## src/rtl/sram_arbiter.sv

```systemverilog
// Two-requester round-robin arbiter that sequences single-word accesses to the s_ram block.
// Each grant runs IDLE -> ACCESS -> CAPTURE -> RESP; out-of-range addresses get an error ack and no strobe.
module sram_arbiter #(
    parameter int ADDR_SIZE = 10,
    parameter int WORD_SIZE = 8,
    parameter int MEM_SIZE  = 50
) (
    input  logic                 clk,
    input  logic                 rst,
    input  logic                 req_a,
    input  logic                 req_b,
    input  logic                 we_a,
    input  logic                 we_b,
    input  logic [ADDR_SIZE-1:0] addr_a,
    input  logic [ADDR_SIZE-1:0] addr_b,
    input  logic [WORD_SIZE-1:0] wdata_a,
    input  logic [WORD_SIZE-1:0] wdata_b,
    output logic                 ack_a,
    output logic                 ack_b,
    output logic [WORD_SIZE-1:0] rdata_a,
    output logic [WORD_SIZE-1:0] rdata_b,
    output logic                 err_a,
    output logic                 err_b,
    output logic [ADDR_SIZE-1:0] ram_addr,
    output logic [WORD_SIZE-1:0] ram_din,
    output logic                 ram_wr,
    output logic                 ram_cs,
    input  logic [WORD_SIZE-1:0] ram_dout,
    output logic                 busy
);
    typedef enum logic [1:0] {
        IDLE    = 2'd0,
        ACCESS  = 2'd1,
        CAPTURE = 2'd2,
        RESP    = 2'd3
    } state_t;

    state_t               state_q;
    logic                 last_b_q;   // 1 = B was served last, so A wins the next tie
    logic                 gnt_b_q;
    logic                 we_q;
    logic                 oor_q;
    logic [ADDR_SIZE-1:0] ram_addr_q;
    logic [WORD_SIZE-1:0] ram_din_q;
    logic                 ram_cs_q;
    logic                 ram_wr_q;
    logic                 ack_a_q;
    logic                 ack_b_q;
    logic                 err_a_q;
    logic                 err_b_q;
    logic [WORD_SIZE-1:0] rdata_a_q;
    logic [WORD_SIZE-1:0] rdata_b_q;

    logic                 pick_b_d;
    logic                 we_d;
    logic                 oor_d;
    logic [ADDR_SIZE-1:0] addr_d;
    logic [WORD_SIZE-1:0] wdata_d;
    logic [WORD_SIZE-1:0] cap_d;

    always_comb begin
        pick_b_d = req_b && (!req_a || !last_b_q);
        we_d     = pick_b_d ? we_b    : we_a;
        addr_d   = pick_b_d ? addr_b  : addr_a;
        wdata_d  = pick_b_d ? wdata_b : wdata_a;
        oor_d    = (addr_d >= ADDR_SIZE'(MEM_SIZE));
        cap_d    = oor_q ? '0 : ram_dout;
    end

    always_ff @(posedge clk) begin
        if (rst) begin
            state_q    <= IDLE;
            last_b_q   <= 1'b1;
            gnt_b_q    <= 1'b0;
            we_q       <= 1'b0;
            oor_q      <= 1'b0;
            ram_addr_q <= '0;
            ram_din_q  <= '0;
            ram_cs_q   <= 1'b0;
            ram_wr_q   <= 1'b0;
            ack_a_q    <= 1'b0;
            ack_b_q    <= 1'b0;
            err_a_q    <= 1'b0;
            err_b_q    <= 1'b0;
            rdata_a_q  <= '0;
            rdata_b_q  <= '0;
        end else begin
            case (state_q)
                IDLE: begin
                    if (req_a || req_b) begin
                        gnt_b_q    <= pick_b_d;
                        last_b_q   <= pick_b_d;
                        we_q       <= we_d;
                        oor_q      <= oor_d;
                        ram_addr_q <= addr_d;
                        ram_din_q  <= wdata_d;
                        ram_cs_q   <= !oor_d;
                        ram_wr_q   <= we_d && !oor_d;
                        state_q    <= ACCESS;
                    end
                end
                ACCESS: begin
                    ram_cs_q <= 1'b0;
                    ram_wr_q <= 1'b0;
                    state_q  <= CAPTURE;
                end
                CAPTURE: begin
                    // Writes leave the requester's read-data register untouched.
                    if (!we_q) begin
                        if (gnt_b_q) begin
                            rdata_b_q <= cap_d;
                        end else begin
                            rdata_a_q <= cap_d;
                        end
                    end
                    ack_a_q <= !gnt_b_q;
                    ack_b_q <= gnt_b_q;
                    err_a_q <= !gnt_b_q && oor_q;
                    err_b_q <= gnt_b_q && oor_q;
                    state_q <= RESP;
                end
                RESP: begin
                    ack_a_q <= 1'b0;
                    ack_b_q <= 1'b0;
                    err_a_q <= 1'b0;
                    err_b_q <= 1'b0;
                    state_q <= IDLE;
                end
                default: state_q <= IDLE;
            endcase
        end
    end

    assign ack_a    = ack_a_q;
    assign ack_b    = ack_b_q;
    assign err_a    = err_a_q;
    assign err_b    = err_b_q;
    assign rdata_a  = rdata_a_q;
    assign rdata_b  = rdata_b_q;
    assign ram_addr = ram_addr_q;
    assign ram_din  = ram_din_q;
    assign ram_cs   = ram_cs_q;
    assign ram_wr   = ram_wr_q;
    assign busy     = (state_q != IDLE);

endmodule

```

## config.mk

```make
export PLATFORM = ihp-sg13g2
export DESIGN_NAME = sram_arbiter
export DESIGN_NICKNAME = d
export VERILOG_FILES = /design/src/rtl/sram_arbiter.sv
export SDC_FILE = /design/constraint.sdc
export NUM_CORES = 1
export LEC_CHECK = 0
export BUFFER_PORTS_ARGS = -buffer_cell sg13g2_buf_2
export CORE_MARGIN = 25
export CORE_UTILIZATION = 45
export DETAILED_ROUTE_END_ITERATION = 7
export PLACE_DENSITY = 0.71
export SLEW_MARGIN = 5
export SYNTH_ARGS = -nofsm -noshare
export SYNTH_HDL_FRONTEND = slang
export SYNTH_SLANG_ARGS = --single-unit
export TNS_END_PERCENT = 10
```

## constraint.sdc

```tcl
create_clock -name clk -period 2.32 [get_ports clk]
set_input_delay 0.232 -clock clk [delete_from_list [all_inputs] [get_ports clk]]
set_output_delay 0.232 -clock clk [all_outputs]
set_load 0.01 [all_outputs]
```

==> flow_metrics.tcl, run 1 <==
set metrics [dict create \
    slew_violations 0 \
    period_share_pct 56.2 \
    drt_first_pass_iters 4 \
    cts.repair.resized 0 \
    cts_setup_buffers 0 \
    fin_crit_ns 1.30 \
    critPathArrivalTime_ns 1.41 \
    max_slew_margin_pct 85.6 \
    root_buffer "buf_4" \
    boundaryPins 91 \
    setup_viol 0 \
    fmax_ghz 0.767 \
    grt_setup_unrepaired "no" \
    cp_slowest_cell "buf_1" \
    mostFrequentLayoutCell "buf_2" \
    nNetsFinal 451 \
    avgSynthCellArea_um2 16.8 \
    n_antenna_cell 0 \
    nWellTaps 0 \
    path_clk_slew_ns 0.05 \
    final_util_pct 60.3 \
    layout-drive-gt1-share_pct 26.4 \
    final.setup.tns_ns 0 \
    wl_per_cell_um 23.4 \
    critPathKind "flip-flop to flip-flop" \
    hpwlAfterDp_um 7790 \
    max_stage_delay_ns 0.26 \
    clock_path_buffers 2 \
    grt_pass1_vias 2234 \
    htreeDepth 3 \
    routed_wl_um 9370 \
    critPathBufInv 2 \
    drt_iter0_drc 100 \
    core-area_mm2 0.00907 \
    cts_sinks 46 \
    gp_congestion 0.569 \
    start_util_pct 46.3 \
    hold_viol 0 \
    antenna_found_initial 0 \
    crit_fanout 8 \
    crit_required_ns 2.42 \
    drv_fanout 0 \
    path_cells "nand2_2 > nand2_2 > buf_1 > buf_1 > mux2_1 > nor2_1 > nor3_1" \
    critPathCaptureType "flip-flop" \
    cts_hold_buf 0 \
    ff_latch_area_mm2 0.00225 \
    grt_pass1_wl_um 14400 \
    dieArea_mm2 0.0215 \
    critPathLaunchType "flip-flop" \
    multi_input_area_mm2 0.00170 \
    cts_buffers 9 \
    power_leakage_nw 251 \
    die_x_um 147 \
    max-cap-violations 0 \
    fillers 505 \
    synth_cell_type_count 29 \
    synth_area_mm2 0.00420 \
    cpLargestDelayFamily "buffers and inverters" \
    p_per_area_mw_per_mm2 318 \
    layout_common_cells "buf_2 (90), nor2_1 (53), dfrbpq_1 (46), tiehi (46), nor3_1 (33)" \
    grt_max_degree 9 \
    num_vias 2052 \
    yosysSeqAreaShare_pct 53.7 \
    area_delta_synth_final_pct 30.3 \
    die_h_um 147 \
    viasPerCell 5.12 \
    worst_pin_slew_ns 0.360 \
    io_buffers 90 \
    final_antenna_net_count 0 \
    hp-class "primary input to flip-flop" \
    clock_latency_ns 0.23 \
    gr-total-overflow 0 \
    clock_skew_ns 0.00905 \
    track_usage_pct 6.08 \
    ys_ff_latch 46 \
    finalPower_mw 1.74 \
    cts_tree "built" \
    outcome "finished clean" \
    ir_worst_vdd_uv 1830 \
    rows 25 \
    netlist_instances 250 \
    whs_ns 0.145 \
    ys_warn_count 1 \
    post-route-drc-count 0 \
]
-- logic make-up after synthesis --
group	Yosys count	synth area share, %
compound gates	34	7.87
xor+xnor	1	0.346
buf+inv	28	5.53
flops	46	53.7
mux	18	7.78
other cells	1	0.173
simple gates	122	24.6
-- state kept, by name, summed over array words and instances (netlist names) --
name	flops
rdata_a	8
ram_addr	10
we_q	1
ack_b	1
err_b	1
gnt_b_q	1
ack_a	1
rdata_b	8
ram_cs	1
ram_wr	1
err_a	1
state_q	2
oor_q	1
ram_din	8
last_b_q	1
-- stage by stage --
stage	instances	instance area, um^2	setup slack, ns
after CTS	401	5470	1.03
after global routing	401	5470	0.938
final	401	5470	1.02
after global placement	390	5330	0.976
after floorplan	295	4520	1.40
after detailed placement	390	5330	0.919
-- cells in the mapped netlist, drive strengths merged --
| cell | n | area, um^2 |
|---|---|---|
| nand3 | 10 | 90.7 |
| tiehi | 1 | 7.26 |
| nand3b | 1 | 12.7 |
| mux2 | 18 | 327 |
| inv | 13 | 72.6 |
| and2 | 2 | 18.1 |
| nand2 | 9 | 76.2 |
| nor3 | 34 | 316 |
| nand2b | 4 | 36.3 |
| or3 | 3 | 38.1 |
| nor2b | 4 | 36.3 |
| a21oi | 25 | 232 |
| a21o | 2 | 25.4 |
| nor2 | 54 | 396 |
| xnor2 | 1 | 14.5 |
| buf | 15 | 160 |
| a221oi | 1 | 14.5 |
| o21ai | 4 | 36.3 |
| a22oi | 2 | 21.7 |
| and3 | 1 | 12.7 |
| dfrbpq | 46 | 2250 |
-- per-layer routing --
metal	wire length [um]	global-route usage (%)	vias to the layer above	share of wire, %
Metal1	-	-	1129	-
Metal2	5060	15.4	893	54
Metal3	4180	9.52	28	45
Metal4	129	0.0852	2	1.4
Metal5	3	0	-	0.032
-- layout make-up --
type,count,share of cell area [%]
clock buffer,9,2.39
clock inverter,2,0.199
inverter,13,1.33
multi-input combinational,175,31.2
sequential,46,41.2
tie,46,6.11
timing repair buffer,110,17.6
-- path summary, 6_finish.rpt --
kind | start | to | slack, ns | depth (start not counted)
worst min-delay path | rst | rdata_a[2]$_SDFFE_PP0P_ | 0.14 | 2
worst max-delay path | last_b_q$_SDFFE_PP1P_ | ram_addr[9]$_SDFFE_PP0P_ | 1.02 | 7
worst min register to register | rdata_b[1]$_SDFFE_PP0P_ | rdata_b[1]$_SDFFE_PP0P_ | 0.30 | 2
worst max register to register | last_b_q$_SDFFE_PP1P_ | ram_addr[9]$_SDFFE_PP0P_ | 1.02 | 7
-- worst reg2reg max path, delay by kind of cell (launching register included) --
family        cells  stage delay (ns)
buf+inv           2             0.48
simple gates      4             0.27
flops             1             0.22
mux               1             0.21
-- power breakdown --
part | internal, mW | total [mW] | switching, mW
clock network | 0.145 | 0.316 | 0.171
registers | 1.15 | 1.17 | 0.0250
logic | 0.114 | 0.251 | 0.137
(Power assumes the default switching activity.)
==> run 2, diff against run 1 <==
PLACE_DENSITY = 0.74   (was 0.71)
clock period = 1.1 ns   (was 2.32 ns; I/O delays follow)
==> run 2 against run 1 <==
Clock skew shrank 0.0011 ns. Flip-flop and latch count unchanged. Largest cell class unchanged. Via count up 0.73%. Highest routed layer is now Metal4.
==> flow_metrics.tcl, run 2 (synthesis gave the netlist of run 1 again) <==
set metrics [dict create \
    clock_skew_ns 0.00796 \
    cts.repair.resized 0 \
    root_buffer "buf_4" \
    antenna_found_initial 0 \
    cts_sinks 46 \
    r2r_setup_slack_ns 0.08 \
    cts_tree "built" \
    ir_worst_vdd_uv 7130 \
    clock_latency_ns 0.23 \
    grt_pass1_wl_um 14300 \
    core-area_mm2 0.00907 \
    die_h_um 147 \
    finalPower_mw 3.68 \
    fmax_ghz 0.978 \
    critPathArrivalTime_ns 1.11 \
    gp_congestion 0.560 \
    fin_crit_ns 1.02 \
    hpwlAfterDp_um 7920 \
    gr-total-overflow 0 \
    grt_setup_unrepaired "yes" \
    start_util_pct 46.3 \
    layout-drive-gt1-share_pct 28.0 \
    boundaryPins 91 \
    fillers 506 \
    grt_max_degree 9 \
    crit_fanout 8 \
    fin_area_mm2 0.00553 \
    post-route-drc-count 0 \
    period_share_pct 92.9 \
    dieArea_mm2 0.0215 \
    layout_common_cells "buf_2 (96), nor2_1 (53), dfrbpq_1 (46), tiehi (46), nor3_1 (33)" \
    clock_path_buffers 2 \
    wl_per_cell_um 23.1 \
    drv_fanout 0 \
    max_slew_margin_pct 88.7 \
    instances_no_fill 407 \
    path_clk_slew_ns 0.05 \
    slew_violations 0 \
    r2r-start "state_q[0]$_SDFFE_PP0P_" \
    hp-class "primary input to flip-flop" \
    critPathLaunchType "flip-flop" \
    p_per_area_mw_per_mm2 665 \
    cts_setup_buffers 0 \
    nWellTaps 0 \
    num_vias 2067 \
    hold_viol 0 \
    outcome "finished clean" \
    max-cap-violations 0 \
    hold_depth 3 \
    dp.cells 396 \
    critPathCaptureType "flip-flop" \
    viasPerCell 5.08 \
    io_buffers 90 \
    n_antenna_cell 0 \
    crit_path_end "ram_addr[8]$_SDFFE_PP0P_" \
    area_delta_synth_final_pct 31.8 \
    routed_wl_um 9420 \
    die_x_um 147 \
    cts_buffers 9 \
    drt_first_pass_iters 4 \
    dpl_worst_slack_ns 0.0488 \
    final_antenna_net_count 0 \
    track_usage_pct 6.06 \
    fin_ws_ns 0.0779 \
    setup_viol 0 \
    rows 25 \
    critPathKind "flip-flop to flip-flop" \
    cp-startpoint "state_q[0]$_SDFFE_PP0P_" \
    htreeDepth 3 \
    whs_ns 0.0723 \
    drt_iter0_drc 106 \
    holdCritStartpoint "ram_dout[4]" \
    power_leakage_nw 245 \
    largest_reg_flops 10 \
    worst_pin_slew_ns 0.282 \
    grt_pass1_vias 2253 \
    post_dp_cell_area_mm2 0.00537 \
    cts_hold_buf 0 \
    nNetsFinal 457 \
    ff2ff_path_depth 6 \
    crit_required_ns 1.19 \
    mostFrequentLayoutCell "buf_2" \
    reg2reg_to "ram_addr[8]$_SDFFE_PP0P_" \
]
## run 2: changes by cell type in the layout (fill, tap and decap cells not counted)
cell,change
buf_1,-1
buf_2,+6
buf_4,+1
nor2b_1,-1
nor2b_2,+1
## run 2: how the worst min path moves through the flow
| stage | to | slack (ns) |
|---|---|---|
| final | rdata_b[4]$_SDFFE_PP0P_ | 0.07 |
| after detailed placement | rdata_b[0]$_SDFFE_PP0P_ | 0.29 |
| after global routing | rdata_b[2]$_SDFFE_PP0P_ | 0.05 |
| after global placement | rdata_b[2]$_SDFFE_PP0P_ | 0.29 |
| after CTS | rdata_b[4]$_SDFFE_PP0P_ | 0.06 |
| after floorplan | rdata_b[0]$_SDFFE_PP0P_ | 0.22 |
## run 2: where the power goes
part	switching, mW	internal (mW)
clock network	0.350	0.306
logic	0.294	0.257
registers	0.0516	2.42
total	0.696	2.98
## run 2: metal layers
| layer | wire, um | vias to the layer above | GRT usage [%] |
|---|---|---|---|
| Metal2 | 5120 | 900 | 14.9 |
| Metal5 | 0 | - | 0 |
| Metal4 | 92 | 0 | 0 |
| Metal1 | - | 1149 | - |
| Metal3 | 4210 | 18 | 9.90 |
## run 2: cell type report
type	count	area, um^2	share of cell area, %
Clock inverter	2	10.9	0.197
Tie cell	46	334	6.03
Multi-Input combinational cell	175	1710	30.9
Clock buffer	9	131	2.36
Sequential cell	46	2250	40.7
Inverter	13	72.6	1.31
Timing Repair Buffer	116	1020	18.5
## run 2: worst max-delay path, cell delays in order, from the launching register on
cell and delay (ns):
dfrbpq_1 0.24, nor2_2 0.13, inv_2 0.07, a21oi_2 0.14, buf_4 0.16, nor2_1 0.04
nor3_1 0.10
## run 2: per-stage QoR
step | util (%) | TNS [ns]
2_1_floorplan | - | 0
3_3_place_gp | 59.2 | 0
3_5_place_dp | 59.2 | 0
4_1_cts | 60.8 | 0
5_1_grt | 61.0 | -0.0732
6_report | 61.0 | 0
==> run 3, diff against run 2 <==
CTS_CLUSTER_SIZE = 8   (was unset)
MAX_ROUTING_LAYER = Metal4   (was unset)
==> run 3 against run 2 <==
Non-clock buffer count unchanged. Worst hold slack barely moved. Sequential share of layout area is the same. Setup slack worse by 0.00076 ns. Clock power about the same. Critical path depth stayed put. Clock-buffer cell count is the same. Global-route usage rose by 2.4 points. Register-to-register slack is essentially flat. Fmax hardly changed. Final area stayed put. Combinational power is essentially flat. Critical endpoint unchanged.
==> flow_metrics.tcl, run 3 (synthesis gave the netlist of run 1 again) <==
set metrics [dict create \
    final_antenna_net_count 0 \
    cts_sinks 46 \
    cts_tree "built" \
    io_buffers 90 \
    antenna_found_initial 0 \
    post-route-drc-count 0 \
    period_share_pct 93.0 \
    hold_viol 0 \
    clock_path_buffers 2 \
    crit_required_ns 1.19 \
    grt_max_degree 9 \
    nWellTaps 0 \
    wl_metal4_um 79 \
    clock_latency_ns 0.23 \
    slew_violations 0 \
    fin_crit_ns 1.02 \
    track_usage_pct 8.41 \
    hp-class "primary input to flip-flop" \
    dieArea_mm2 0.0215 \
    cp-startpoint "state_q[0]$_SDFFE_PP0P_" \
    area_delta_synth_final_pct 31.8 \
    fin_ws_ns 0.0772 \
    wl_per_cell_um 23.1 \
    largest_reg_flops 10 \
    finalPower_mw 3.68 \
    crit_fanout 8 \
    holdCritStartpoint "ram_dout[4]" \
    rows 25 \
    n_antenna_cell 0 \
    die_h_um 147 \
    fin_area_mm2 0.00553 \
    max_stage_delay_ns 0.24 \
    r2r-start "state_q[0]$_SDFFE_PP0P_" \
    start_util_pct 46.3 \
    routed_wl_um 9410 \
    htreeDepth 3 \
    grt_pass1_wl_um 14300 \
    power_leakage_nw 245 \
    gp_congestion 0.699 \
    wl_metal2_um 5120 \
    viasPerCell 5.03 \
    post_dp_cell_area_mm2 0.00537 \
    core-area_mm2 0.00907 \
    p_per_area_mw_per_mm2 664 \
    ir_worst_vdd_uv 7070 \
    worst_pin_slew_ns 0.273 \
    gr-total-overflow 0 \
    grt_pass1_vias 2271 \
    dr.max_layer_used "Metal4" \
    drt_iter0_drc 86 \
    cts_setup_buffers 0 \
    mostFrequentLayoutCell "buf_2" \
    fmax_ghz 0.978 \
    layout-drive-gt1-share_pct 28.0 \
    cts_buffers 9 \
    die_x_um 147 \
    path_clk_slew_ns 0.05 \
    drv_fanout 0 \
    cts_hold_buf 0 \
    dpl_worst_slack_ns 0.0488 \
    critPathLaunchType "flip-flop" \
    grt_setup_unrepaired "yes" \
    path_cells "nor2_2 > inv_2 > a21oi_2 > buf_4 > nor2_1 > nor3_1" \
    layout_common_cells "buf_2 (96), nor2_1 (53), dfrbpq_1 (46), tiehi (46), nor3_1 (33)" \
    num_vias 2049 \
    root_buffer "buf_4" \
    critPathKind "flip-flop to flip-flop" \
    outcome "finished clean" \
    max-cap-violations 0 \
    drt_first_pass_iters 4 \
    wl_metal3_um 4210 \
    hpwlAfterDp_um 7920 \
    critPathCaptureType "flip-flop" \
    critPathArrivalTime_ns 1.11 \
    setup_viol 0 \
    cp_slowest_cell "dfrbpq_1" \
    max_slew_margin_pct 89.1 \
    clock_skew_ns 0.00733 \
    nNetsFinal 457 \
    boundaryPins 91 \
]
## run 3: cell counts in the layout (fill, tap and decap cells not counted)
No cell type changed its count.
## run 3: per-layer routing
metal | GRT usage (%) | vias up
Metal5 | - | -
Metal4 | 0 | 0
Metal3 | 9.90 | 19
Metal2 | 14.9 | 884
Metal1 | - | 1146
## run 3: timing repair
| item | 4_1_cts | 5_1_grt |
|---|---|---|
| endpoints found under the setup margin | 0 | 16 |
| hold endpoints to repair | 0 | 0 |
| gates resized for setup | 0 | 6 |
## run 3: worst paths after layout
path	endpoint	slack, ns	cells after the start
setup reg to reg	ram_addr[8]$_SDFFE_PP0P_	0.08	6
hold / removal	rdata_b[4]$_SDFFE_PP0P_	0.07	3
setup / recovery	ram_addr[8]$_SDFFE_PP0P_	0.08	6
hold reg to reg	rdata_b[0]$_SDFFE_PP0P_	0.30	2
## run 3: per-stage QoR
step                TNS, ns  utilization, %  instances  hold WS (ns)
floorplan                 0               -        295         0.224
global placement          0            59.2        396         0.288
detailed placement        0            59.2        396         0.291
CTS                       0            60.8        407        0.0595
global route        -0.0640            61.0        407        0.0487
finish                    0            61.0        407        0.0722
## run 3: final cells by class
cell class / instances / area [um^2]
Fill cell: 506 / 3540
Sequential cell: 46 / 2250
Multi-Input combinational cell: 175 / 1710
Timing Repair Buffer: 116 / 1020
Tie cell: 46 / 334
Clock buffer: 9 / 131
Inverter: 13 / 72.6
Clock inverter: 2 / 10.9
## run 3: where the power goes
| group | switching [mW] | internal, mW |
|---|---|---|
| clock network | 0.348 | 0.306 |
| logic | 0.294 | 0.257 |
| registers | 0.0515 | 2.42 |
| total | 0.694 | 2.98 |
## run 3: worst max-delay path: cells and delay by family, from the launching register on
kind | cells | cell delay [ns]
AND/OR/NAND/NOR | 3 | 0.27
flip-flops | 1 | 0.24
buffers and inverters | 2 | 0.23
AO/OA/AOI/OAI | 1 | 0.15
